[config.mk]
export PLATFORM = asap7
export DESIGN_NAME = top_level
export DESIGN_NICKNAME = d
export VERILOG_FILES = /design/src/rtl/top_level.sv
export SDC_FILE = /design/constraint.sdc
export NUM_CORES = 1
export LEC_CHECK = 0
export ABC_AREA = 0
export BUFFER_PORTS_ARGS = -buffer_cell BUFx2_ASAP7_75t_R
export CAP_MARGIN = 10
export CORE_MARGIN = 1.2
export CORE_UTILIZATION = 25
export CORNER = TC
export DETAILED_ROUTE_END_ITERATION = 8
export GPL_TIMING_DRIVEN = 0
export HOLD_SLACK_MARGIN = 3.0
export SLEW_MARGIN = 20
export SYNTH_ARGS = -nofsm -noshare
export SYNTH_HDL_FRONTEND = slang
export SYNTH_SLANG_ARGS = --single-unit
[constraint.sdc]
# times in ps, capacitances in fF
create_clock -name clk -period 760 [get_ports clk]
set_clock_uncertainty 10 [all_clocks]
set_input_delay 0 -clock clk [delete_from_list [all_inputs] [get_ports clk]]
set_output_delay 0 -clock clk [all_outputs]
set_load 2 [all_outputs]
[src/rtl/top_level.sv]
// LFSR decryption engine: recovers the tap pattern and seed from the space preamble,
// then decrypts DM[64..127] into DM[0..63] and raises a sticky ack.

module data_mem #(
    parameter int unsigned AW = 7,
    parameter int unsigned DW = 8
) (
    input  logic          clk,
    input  logic [AW-1:0] raddr,
    output logic [DW-1:0] rdata,
    input  logic [AW-1:0] waddr,
    input  logic [DW-1:0] wdata,
    input  logic          we
);
    logic [DW-1:0] core [0:(1<<AW)-1];

    assign rdata = core[raddr];

    always_ff @(posedge clk) begin
        if (we) core[waddr] <= wdata;
    end
endmodule

module top_level (
    input  logic clk,
    input  logic init,
    input  logic req,
    output logic ack
);
    localparam int unsigned AW       = 7;
    localparam int unsigned DW       = 8;
    localparam int unsigned KW       = 7;
    localparam int unsigned CW       = 7;
    localparam int unsigned PW       = 4;
    localparam int unsigned MSG_BASE = 64;
    localparam int unsigned MSG_LEN  = 64;
    localparam int unsigned PRE_MIN  = 10;
    localparam int unsigned NPTRN    = 9;

    typedef enum logic [2:0] {IDLE, LOAD, SEARCH, DECRYPT, DONE} state_t;

    state_t          state, state_nx;
    logic [CW-1:0]   cnt;
    logic [KW-1:0]   k [0:PRE_MIN-1];
    logic [PW-1:0]   pidx;
    logic            found;
    logic [KW-1:0]   s;

    logic [AW-1:0]   mem_raddr;
    logic [DW-1:0]   mem_rdata;
    logic [AW-1:0]   mem_waddr;
    logic [DW-1:0]   mem_wdata;
    logic            mem_we;
    logic            match;
    logic            unused_parity;

    function automatic logic [KW-1:0] lfsr_step(input logic [KW-1:0] st, input logic [KW-1:0] p);
        return {st[KW-2:0], ^(st & p)};
    endfunction

    function automatic logic [KW-1:0] ptrn(input logic [PW-1:0] j);
        case (j)
            4'd0:    return 7'h60;
            4'd1:    return 7'h48;
            4'd2:    return 7'h78;
            4'd3:    return 7'h72;
            4'd4:    return 7'h6A;
            4'd5:    return 7'h69;
            4'd6:    return 7'h5C;
            4'd7:    return 7'h7E;
            4'd8:    return 7'h7B;
            default: return 7'h60;
        endcase
    endfunction

    data_mem #(.AW(AW), .DW(DW)) DM (
        .clk   (clk),
        .raddr (mem_raddr),
        .rdata (mem_rdata),
        .waddr (mem_waddr),
        .wdata (mem_wdata),
        .we    (mem_we)
    );

    assign unused_parity = mem_rdata[DW-1];

    // State register
    always_ff @(posedge clk) begin
        if (!init) state <= IDLE;
        else       state <= state_nx;
    end

    // Next state, memory controls and the candidate-pattern match for the current SEARCH slot
    always_comb begin
        state_nx  = state;
        mem_raddr = AW'(MSG_BASE) + cnt;
        mem_waddr = cnt;
        mem_wdata = {1'b0, mem_rdata[KW-1:0] ^ s};
        mem_we    = 1'b0;
        match     = 1'b1;

        for (int unsigned t = 0; t < PRE_MIN - 1; t++) begin
            if (lfsr_step(k[t], ptrn(cnt[PW-1:0])) != k[t+1]) match = 1'b0;
        end

        case (state)
            IDLE:    if (!req) state_nx = LOAD;
            LOAD:    if (cnt == CW'(PRE_MIN - 1)) state_nx = SEARCH;
            SEARCH:  if (cnt == CW'(NPTRN - 1)) state_nx = DECRYPT;
            DECRYPT: begin
                mem_we = 1'b1;
                if (cnt == CW'(MSG_LEN - 1)) state_nx = DONE;
            end
            DONE:    state_nx = DONE;
            default: state_nx = IDLE;
        endcase
    end

    // Datapath: phase counter, recovered keystream, chosen pattern, running LFSR state, ack
    always_ff @(posedge clk) begin
        if (!init) begin
            cnt   <= '0;
            pidx  <= '0;
            found <= 1'b0;
            s     <= '0;
            ack   <= 1'b0;
            for (int unsigned i = 0; i < PRE_MIN; i++) k[i] <= '0;
        end else begin
            ack <= (state == DONE);

            if (state != state_nx)
                cnt <= '0;
            else if ((state == LOAD || state == SEARCH || state == DECRYPT) && cnt != CW'(MSG_LEN - 1))
                cnt <= cnt + CW'(1);

            case (state)
                IDLE: begin
                    pidx  <= '0;
                    found <= 1'b0;
                end
                LOAD: k[cnt[PW-1:0]] <= mem_rdata[KW-1:0] ^ KW'(7'h20);
                SEARCH: begin
                    if (match && !found) begin
                        pidx  <= cnt[PW-1:0];
                        found <= 1'b1;
                    end
                    if (state_nx == DECRYPT) s <= k[0];
                end
                DECRYPT: s <= lfsr_step(s, ptrn(pidx));
                default: ;
            endcase
        end
    end
endmodule

==> metrics.md, run 1 <==
| Metric | Value |
|---|---|
| Max Freq | 3.56 GHz |
| Total chip power | 0.0326 mW |
| Worst relative slew slack | 81.0% |
| Post-synthesis area per instance | 0.123 um2 |
| Share of synthesized registers carrying an async set or reset | 0% |
| DRT M2 WL | 68 um |
| Post-CTS setup buffer count | 0 |
| Core Area | 35.9 um2 |
| Top_reg_cell synth | DFFHQNx1_ASAP7_75t_R |
| Part of the cycle the worst path needs | 37.0% |
| Sum of overflow across all layers after global routing | 0 |
| Area contributors post-synth | DFFHQNx1_ASAP7_75t_R (34%), AND3x1_ASAP7_75t_R (7.5%), OR3x1_ASAP7_75t_R (5.6%) |
| Wire length per cell after detailed routing | 1.26 um |
| Hold-critical path endpoint | state[0] |
| Type of the worst setup path | reg -> reg |
| Area grow syn2layout | 22.2% |
| Setup violations, final | 0 |
| Effective utilization at floorplan | 26.1% |
| Simple-gate portion of the synthesized area | 41.7% |
| Worst path required time | 780 ps |
| RSZ-0062 raised after global routing | no |
| Count of buffer and inverter cells on the critical path | 0 |
| Clock tree root buffer cell | BUFx2_ASAP7_75t_R |
| Share of cells above drive strength 1 | 31.0% |
| Crit path largest cell delay | 75 ps |
| Routed M3 length | 75 um |
| Tightest hold margin | 11.7 ps |
| CP cell instances | OR4x2, OR3x1, AND4x1, XNOR2x2, AND3x2 |
| Synthesized Nets | 79 |
| Max Transition Viols Final | 0 |
| Diode count | 0 |
| Biggest fanout along the worst timing path | 8 |
| Family of cells with the greatest summed delay on the critical path | simple AND/OR/NAND/NOR gates |
| Slew at the pin closest to its max-slew limit | 60.7 ps |
| Synthesized instance count | 76 |
| Slowest cell on the critical path | DFFHQNx1_ASAP7_75t_R |
| Maximum VDD drop | 559 uV |
| Residual DRC count | 0 |
| DRT iter0 DRCs | 35 |
| Main combinational cell family by area after synthesis | simple AND/OR/NAND/NOR gates |
| Final core utilization | 31.9% |
| LEAKAGE | 9.36 nW |
| Capture point of the worst reg-to-reg path | cnt[1] |
| Boundary pin count | 4 |
| Xor and xnor area share after synthesis | 3.58% |
| Via count of the first global-routing pass | 679 |
| Number of input and output port buffers inserted | 3 |
| Nets@finish | 91 |
| Maximum number of pins on one net before global-route repair | 9 |
| Final hold violations | 0 |
| Cell types with the highest counts after synthesis | DFFHQNx1_ASAP7_75t_R (11), AND3x1_ASAP7_75t_R (8), INVx1_ASAP7_75t_R (8) |
| Routability congestion estimate from global placement | 0.475 |
| Die boundary width | 8.52 um |
| Compound-cell area share of the yosys netlist | 16.0% |
| Die Height | 8.52 um |
| Status | finished, final reports clean |
| Number of nets with antenna violations after routing | 0 |
| Kind of start point of the critical path | register |
| Final wirelength | 165 um |
| Total number of clock tree sinks | 11 |
| Total via count after detailed routing | 678 |
| Signal arrival time at the worst endpoint | 301 ps |
| CTS tree | done |
| Post-synth top area share | 34.2% |
| Area of the die | 72.6 um2 |
| P per Cell Area | 2840 mW/mm2 |
| Cell depth of the worst flop-to-flop path | 5 |
| Critical hold path startpoint | req |
| Inst Count DP | 123 |
| Number of levels the H-tree was split into | 1 |
| Library cell occupying the most area in the post-synthesis netlist | DFFHQNx1_ASAP7_75t_R |
| Synthesized area | 9.38 um2 |
| Worst setup EP type | register |
| Worst R2R Start | cnt[0] |
| Clock-pin slew on the worst setup and hold paths | 21 ps |
| Cell Rows | 22 |
| Clock network latency to the later pin of the worst-skew pair | 41 ps |
| Number of detailed-routing iterations run before antenna repair | 2 |
| Yosys warning total | 1 |
| Flops & latches, synth | 11 |
| Bufs on Longest Clock Path | 2 |
| DR vias/cell | 5.18 |
| Post-DP HPWL | 118 um |
| Hold Path Class | in -> reg |
| Wire length on M4 | 16 um |
| Minimum clock period | 281 ps |
| First-pass GRT wire length | 294 um |
| Worst Hold Depth | 5 |
| Sequential fraction of the synthesis area | 34.2% |
| R2R Setup Slk | 479 ps |
| Number of clock buffers inserted by TritonCTS | 3 |
| Logic depth of the worst path, buffers included | 5 |
| Most repeated cell in the gate-level netlist after synthesis | DFFHQNx1_ASAP7_75t_R |
| Adder and majority cell fraction of the synthesized area | 0% |
| Max-cap violation count | 0 |
| Final-layout setup total negative slack | 0 ps |
| Post-synth cell types | 24 |
| Final standard cell count with taps included and fillers excluded | 131 |
| All-Layer GR Usage | 3.40% |
==> worst register-to-register path: cells and delay by family, from the launching register on <==
family / cells / stage delay, ps
AND/OR/NAND/NOR: 4 / 155
XOR/XNOR: 1 / 31
flip-flops: 1 / 75
==> where the power goes <==
group,internal [mW],switching (mW),leakage (nW),total [mW]
Combinational,0.00174,0.00186,6.67,0.00361
Sequential,0.0174,0.000299,2.42,0.0177
Clock,0.00533,0.00594,0.273,0.0113
Total,0.0245,0.00810,9.36,0.0326
==> state kept, by name (all words and copies together), names as in the netlist <==
signal / count
state: 3
ack: 1
cnt: 7
==> worst max path at each step <==
| stage | from | slack, ps | endpoint |
|---|---|---|---|
| after floorplan | cnt[2] | 490 | cnt[1] |
| after global placement | cnt[0] | 475 | cnt[1] |
| after detailed placement | cnt[0] | 478 | cnt[1] |
| after CTS | cnt[0] | 479 | cnt[1] |
| after global routing | cnt[0] | 471 | cnt[1] |
| final | cnt[0] | 479 | cnt[1] |
==> layout by cell type (no fill, tap or decap), drive strengths merged <==
cell	Yosys	routed
OR3	6	6
XOR2	1	1
OAI21	4	4
AO32	1	1
NOR3	1	1
OR4	4	4
NAND2	5	5
OA31	1	1
OA21	4	4
AOI21	1	1
NOR2	4	4
BUF	1	12
AO21	2	2
OR5	2	2
DFFHQN	11	11
AND3	10	10
AND2	4	4
AND4	3	3
INV	8	8
XNOR2	1	1
AND5	1	1
OR2	1	1
==> final cells by class <==
class,instances,area [um2]
Sequential cell,11,3.21
Multi-Input combinational cell,56,5.74
Inverter,8,0.350
Timing Repair Buffer,7,0.510
Clock buffer,4,0.292
Buffer,1,0.0729
Tap cell,44,1.28
Fill cell,177,24.5
==> layer usage <==
metal	track usage (%)	share of wire (%)
M3	6.27	45
M5	1.29	2.4
M2	7.24	41
M7	0	0
M6	0	0
M4	1.88	9.7
==> metrics by stage <==
| step | setup slack, ps | cell area [um2] |
|---|---|---|
| finish | 479 | 11.5 |
| global route | 471 | 11.5 |
| CTS | 479 | 11.5 |
| detailed placement | 478 | 10.9 |
| global placement | 475 | 10.9 |
| floorplan | 490 | 9.37 |
==> kinds of logic after synthesis <==
logic type	count (synthesis)
AO/OA/AOI/OAI	13
XOR/XNOR	2
buffers and inverters	9
flip-flops	11
AND/OR/NAND/NOR	41
==> timing repair <==
item,in CTS,in global routing
gates resized for setup,0,0
endpoints found under the hold margin,6,0
hold buffers,4,0
No activity file was read; power rests on OpenSTA's default activity.
==> run 2, diff against run 1 <==
==> constraint.sdc (replaced) <==
# times in ps, capacitances in fF
create_clock -name clk -period 255 [get_ports clk]
set_clock_uncertainty 10 [all_clocks]
set_input_delay 0 -clock clk [delete_from_list [all_inputs] [get_ports clk]]
set_output_delay 0 -clock clk [all_outputs]
set_load 2 [all_outputs]
==> metrics.md, run 2 (synthesis gave the netlist of run 1 again) <==
| Metric | Value |
|---|---|
| Status | finished with violations |
| Violated checks | setup timing |
| Max Freq | 3.85 GHz (+8.3%) |
| Crit path largest cell delay | 58 ps (-17 ps) |
| LEAKAGE | 12.2 nW (+30%) |
| Routability congestion estimate from global placement | 0.501 (+5.5%) |
| Layer with the highest usage after global routing | M3 |
| Kind of start point of the critical path | register |
| Diode count | 0 (unchanged) |
| Clock network latency to the later pin of the worst-skew pair | 41 ps (about the same) |
| Top library cells by usage in the layout, fill and taps aside | BUFx3_ASAP7_75t_R (13), BUFx2_ASAP7_75t_R (12), DFFHQNx1_ASAP7_75t_R (9) |
| Effective utilization at floorplan | 26.1% (unchanged) |
| Final core utilization | 35.3% (+3.4 points) |
| M4 Resource Use GR | 1.53% (-0.35 points) |
| Max Transition Viols Final | 0 (unchanged) |
| Wire length per cell after detailed routing | 1.37 um (+8.6%) |
| Biggest fanout along the worst timing path | 4 (-4) |
| CP cell instances | OR4x2, OR3x1, AND4x1, XNOR2x2, AND3x2 |
| Nets@finish | 104 (+14%) |
| Die Height | 8.52 um (unchanged) |
| Total via count after detailed routing | 789 (+16%) |
| DR vias/cell | 5.48 (+5.9%) |
| DRT iter0 DRCs | 29 (-17%) |
| Area grow syn2layout | 35.5% |
| Number of nets with antenna violations after routing | 0 (unchanged) |
| Number of levels the H-tree was split into | 1 (unchanged) |
| Via count of the first global-routing pass | 775 (+14%) |
| Worst relative slew slack | 81.0% (about the same) |
| Final setup margin | -4.43 ps (-483 ps) |
| Hold Path Class | in -> reg |
| Die boundary width | 8.52 um (unchanged) |
| Total number of clock tree sinks | 11 (unchanged) |
| All-Layer GR Usage | 3.57% (+0.17 points) |
| Signal arrival time at the worst endpoint | 279 ps (-23 ps) |
| M3 global-route usage | 8.17% (+1.9 points) |
| Inst Count DP | 123 (unchanged) |
| Worst Hold Depth | 5 (unchanged) |
| Clock-pin slew on the worst setup and hold paths | 23 ps (+2 ps) |
| R2R Setup Slk | -4 ps (-483 ps) |
| Share of cells above drive strength 1 | 43.0% (+12 points) |
| Slew at the pin closest to its max-slew limit | 60.9 ps (+0.251 ps) |
| Post-DP HPWL | 126 um (+6.4%) |
| RSZ-0062 raised after global routing | yes |
| Flip-flop count of the largest register after layout | 7 (unchanged) |
| Sum of overflow across all layers after global routing | 0 (unchanged) |
| Final standard cell count with taps included and fillers excluded | 144 (+9.9%) |
| Number of clock buffers inserted by TritonCTS | 3 (unchanged) |
| P per Cell Area | 7840 mW/mm2 (+180%) |
| Largest regs | cnt: 7 flops, state: 3 flops, ack: 1 flops |
| Number of filler cells placed in the layout | 162 (-8.5%) |
| Bufs on Longest Clock Path | 2 (unchanged) |
| Core Area | 35.9 um2 (unchanged) |
| Slowest cell on the critical path | DFFHQNx1_ASAP7_75t_R |
| Worst path required time | 274 ps (-506 ps) |
| Boundary pin count | 4 (unchanged) |
| Maximum number of pins on one net before global-route repair | 8 (-1) |
| Number of detailed-routing iterations run before antenna repair | 2 (unchanged) |
| Final hold violations | 0 (unchanged) |
| Residual DRC count | 0 (unchanged) |
| Max-cap violation count | 0 (unchanged) |
| Maximum VDD drop | 1450 uV (+160%) |
| GR M2 Demand/Resource | 6.85% (-0.39 points) |
| Cell depth of the worst flop-to-flop path | 5 (unchanged) |
| Placed standard-cell area | 10.9 um2 (unchanged) |
| Setup violations, final | 2 (+2) |
| Top reg by flops | cnt |
| Post-route design area | 12.7 um2 (+11%) |
| Cell Rows | 22 (unchanged) |
| Leading cell type in the layout, fill and taps excluded | BUFx3_ASAP7_75t_R |
| Area of the die | 72.6 um2 (unchanged) |
| Number of input and output port buffers inserted | 3 (unchanged) |
| Type of the worst setup path | reg -> reg |
| Final wirelength | 197 um (+19%) |
| CTS tree | done |
| First-pass GRT wire length | 320 um (+8.8%) |
| Part of the cycle the worst path needs | 102% (+65 points) |
| Clock tree root buffer cell | BUFx2_ASAP7_75t_R |
| Worst setup EP type | register |
| Minimum clock period | 259 ps (-21.5 ps) |
[run 2: repair_timing]
item	4_1_cts	5_1_grt
gates cloned	0	0
endpoints found under the setup margin	6	8
endpoints found under the hold margin	6	0
setup buffers	9	4
pin swaps	3	6
gates resized for setup	1	3
hold buffers	4	0
[run 2: worst max-delay path, delay by kind of cell (launching register included)]
family	cells	cell delay (ps)
and+or+nand+nor	4	147
xor gates and xnor gates	1	31
DFF	1	58
[run 2: routing by layer]
metal / wire [um] / up-vias
M1: - / 320
M2: 71 / 430
M3: 108 / 35
M4: 15 / 4
M5: 1 / 0
M6: 0 / 0
M7: 0 / -
[run 2: path summary, 6_finish.rpt]
path         startpoint  endpoint
min reg2reg    state[2]  state[1]
min                 req  state[0]
max reg2reg      cnt[2]    cnt[1]
max              cnt[2]    cnt[1]
[run 2: area by class of cell]
cell class                 instances  area [um2]  share of cell area, %
tap                               44        1.28                   10.1
sequential                        11        3.24                   25.5
buffer                             1      0.0729                  0.574
multi-input combinational         56        5.82                   45.8
timing repair buffer              20        1.65                   13.0
inverter                           8       0.350                   2.76
clock buffer                       4       0.292                   2.30
[run 2: power breakdown]
part | total (mW) | internal, mW | leakage (nW) | switching, mW
sequential | 0.0523 | 0.0519 | 2.53 | 0.000368
clock | 0.0339 | 0.0159 | 0.273 | 0.0180
combinational | 0.0134 | 0.00667 | 9.41 | 0.00675
[run 2: per-stage QoR]
stage	hold WS [ps]	TNS (ps)	power, mW	worst slack, ps
6_report	10.6	-5.76	0.0996	-4.43
5_1_grt	12.3	-5.33	0.103	-3.42
4_1_cts	11.1	-4.13	0.0993	-4.13
3_5_place_dp	19.4	-87.7	0.0645	-30.5
3_3_place_gp	19.2	-81.8	0.0645	-30.0
2_1_floorplan	-7.95	-25.7	0.0628	-14.9
==> run 3, diff against run 2 <==
--- a/config.mk
+++ b/config.mk
@@ -9,11 +9,12 @@
 export BUFFER_PORTS_ARGS = -buffer_cell BUFx2_ASAP7_75t_R
 export CAP_MARGIN = 10
 export CORE_MARGIN = 1.2
-export CORE_UTILIZATION = 25
+export CORE_UTILIZATION = 52
 export CORNER = TC
 export DETAILED_ROUTE_END_ITERATION = 8
 export GPL_TIMING_DRIVEN = 0
 export HOLD_SLACK_MARGIN = 3.0
+export PLACE_DENSITY = 0.74
 export SLEW_MARGIN = 20
 export SYNTH_ARGS = -nofsm -noshare
 export SYNTH_HDL_FRONTEND = slang
==> metrics.md, run 3 (synthesis gave the netlist of run 1 again) <==
| Metric | Value |
|---|---|
| Final core utilization | 70.9% (+36 points) |
| All-Layer GR Usage | 5.68% (+2.1 points) |
| Core Area | 16.8 um2 (-53%) |
| Nets@finish | 100 (-3.8%) |
| DRT M2 WL | 70 um (-1.4%) |
| Die boundary width | 6.65 um (-22%) |
| Area grow syn2layout | 27.4% |
| First-pass GRT wire length | 302 um (-5.6%) |
| Number of levels the H-tree was split into | 1 (unchanged) |
| Wire length on M4 | 15 um (unchanged) |
| Signal arrival time at the worst endpoint | 276 ps (-3 ps) |
| Routed M3 length | 95 um (-12%) |
| Part of the cycle the worst path needs | 99.8% (-1.9 points) |
| Worst relative slew slack | 81.7% (+0.76 points) |
| Family of cells with the greatest summed delay on the critical path | simple AND/OR/NAND/NOR gates |
| Share of cells above drive strength 1 | 40.6% (-2.4 points) |
| Worst R2R Start | cnt[2] |
| Biggest fanout along the worst timing path | 4 (unchanged) |
| Tightest hold margin | 12.6 ps (+1.97 ps) |
| CP cell instances | OR4x2, OR3x1, AND4x1, XNOR2x2, AND3x2 |
| Slew at the pin closest to its max-slew limit | 58.5 ps (-2.43 ps) |
| Maximum VDD drop | 2500 uV (+72%) |
| Leading cell type in the layout, fill and taps excluded | BUFx2_ASAP7_75t_R |
| Worst setup EP type | register |
| P per Cell Area | 8300 mW/mm2 (+5.9%) |
| Area of the die | 44.2 um2 (-39%) |
| Max Transition Viols Final | 0 (unchanged) |
| Max Freq | 3.93 GHz (+1.9%) |
| Clock network latency to the later pin of the worst-skew pair | 41 ps (about the same) |
| Minimum clock period | 255 ps (-4.90 ps) |
| Worst path required time | 277 ps (+2 ps) |
| Clock tree root buffer cell | BUFx2_ASAP7_75t_R |
| Count of buffer and inverter cells on the critical path | 0 (unchanged) |
| Number of detailed-routing iterations run before antenna repair | 2 (unchanged) |
| Post-route design area | 11.9 um2 (-6.0%) |
| Post-DP HPWL | 120 um (-4.3%) |
| Via count of the first global-routing pass | 756 (-2.5%) |
| Effective utilization at floorplan | 55.7% (+30 points) |
| Bufs on Longest Clock Path | 2 (unchanged) |
| Top reg by flops | cnt |
| Critical hold path startpoint | req |
| Maximum number of pins on one net before global-route repair | 8 (unchanged) |
| Placed standard-cell area | 10.5 um2 (-3.8%) |
| Final-layout setup total negative slack | 0 ps (+5.76 ps) |
| Dpl ws | -27.5 ps (+2.99 ps) |
| Sum of overflow across all layers after global routing | 0 (unchanged) |
| Clock-pin slew on the worst setup and hold paths | 21 ps (about the same) |
| Slowest cell on the critical path | DFFHQNx1_ASAP7_75t_R |
| Wire length per cell after detailed routing | 1.50 um (+9.6%) |
| DRT iter0 DRCs | 30 (+3.4%) |
| Status | finished, final reports clean |
| Final setup margin | 0.466 ps (+4.90 ps) |
| Total via count after detailed routing | 779 (-1.3%) |
| LEAKAGE | 11.3 nW (-7.1%) |
| Setup violations, final | 0 (-2) |
| Top library cells by usage in the layout, fill and taps aside | BUFx2_ASAP7_75t_R (12), DFFHQNx1_ASAP7_75t_R (9), BUFx3_ASAP7_75t_R (9) |
| Number of input and output port buffers inserted | 3 (unchanged) |
| Total number of clock tree sinks | 11 (unchanged) |
| Kind of start point of the critical path | register |
| Final hold violations | 0 (unchanged) |
| Flip-flop count of the largest register after layout | 7 (unchanged) |
| Type of the worst setup path | reg -> reg |
| DR vias/cell | 6.18 (+13%) |
| Crit path largest cell delay | 61 ps (+3 ps) |
| RSZ-0062 raised after global routing | yes |
| Boundary pin count | 4 (unchanged) |
| Die Height | 6.65 um (-22%) |
| Cell Rows | 15 (-32%) |
| Largest regs | cnt: 7 flops, state: 3 flops, ack: 1 flops |
| Residual DRC count | 0 (unchanged) |
| Number of clock buffers inserted by TritonCTS | 3 (unchanged) |
| Routability congestion estimate from global placement | 0.456 (-8.9%) |
| Hold Path Class | in -> reg |
| Diode count | 0 (unchanged) |
| Final wirelength | 189 um (-4.1%) |
| Max-cap violation count | 0 (unchanged) |
| Number of nets with antenna violations after routing | 0 (unchanged) |
| CTS tree | done |
| Worst setup path startpoint | cnt[2] |
-- run 3: final timing paths --
path,cells after the start,end,slack (ps)
hold reg to reg,1,state[1],64
setup / recovery,5,cnt[1],0.5
setup reg to reg,5,cnt[1],0.5
hold / removal,5,state[0],13
-- run 3: power breakdown --
group	internal [mW]	leakage [nW]	switching (mW)
registers	0.0519	2.53	0.000374
clock network	0.0159	0.273	0.0174
logic	0.00674	8.55	0.00681
total	0.0746	11.3	0.0246
-- run 3: repair_timing --
action                                 4_1_cts  5_1_grt
pin swaps                                    3        3
hold buffers                                 4        0
setup endpoints to repair                    6        5
endpoints found under the hold margin        6        0
resized for setup                            1        3
setup buffers                                7        2
-- run 3: area by class of cell --
class | instances | area, um2
tap | 30 | 0.875
multi-input combinational | 56 | 5.82
sequential | 11 | 3.24
timing repair buffer | 16 | 1.30
inverter | 8 | 0.350
clock buffer | 4 | 0.292
buffer | 1 | 0.0729
fill | 95 | 4.90
-- run 3: per-layer routing --
layer  GRT usage (%)  part of all wire, %
M3              11.6                   50
M5              2.82                  3.7
M7                 0                    0
M2              11.4                   37
M4              1.76                  7.9
M6                 0                    0
-- run 3: per-stage QoR --
stage,std cells,power [mW]
finish,126,0.0991
global route,126,0.102
CTS,124,0.0982
detailed placement,109,0.0645
global placement,109,0.0644
floorplan,76,0.0628
-- run 3: tightest hold or removal path, delay by kind of cell --
kind	cells	cell delay (ps)
AO/OA/AOI/OAI	1	25
buffers and inverters	3	35
AND/OR/NAND/NOR	1	18
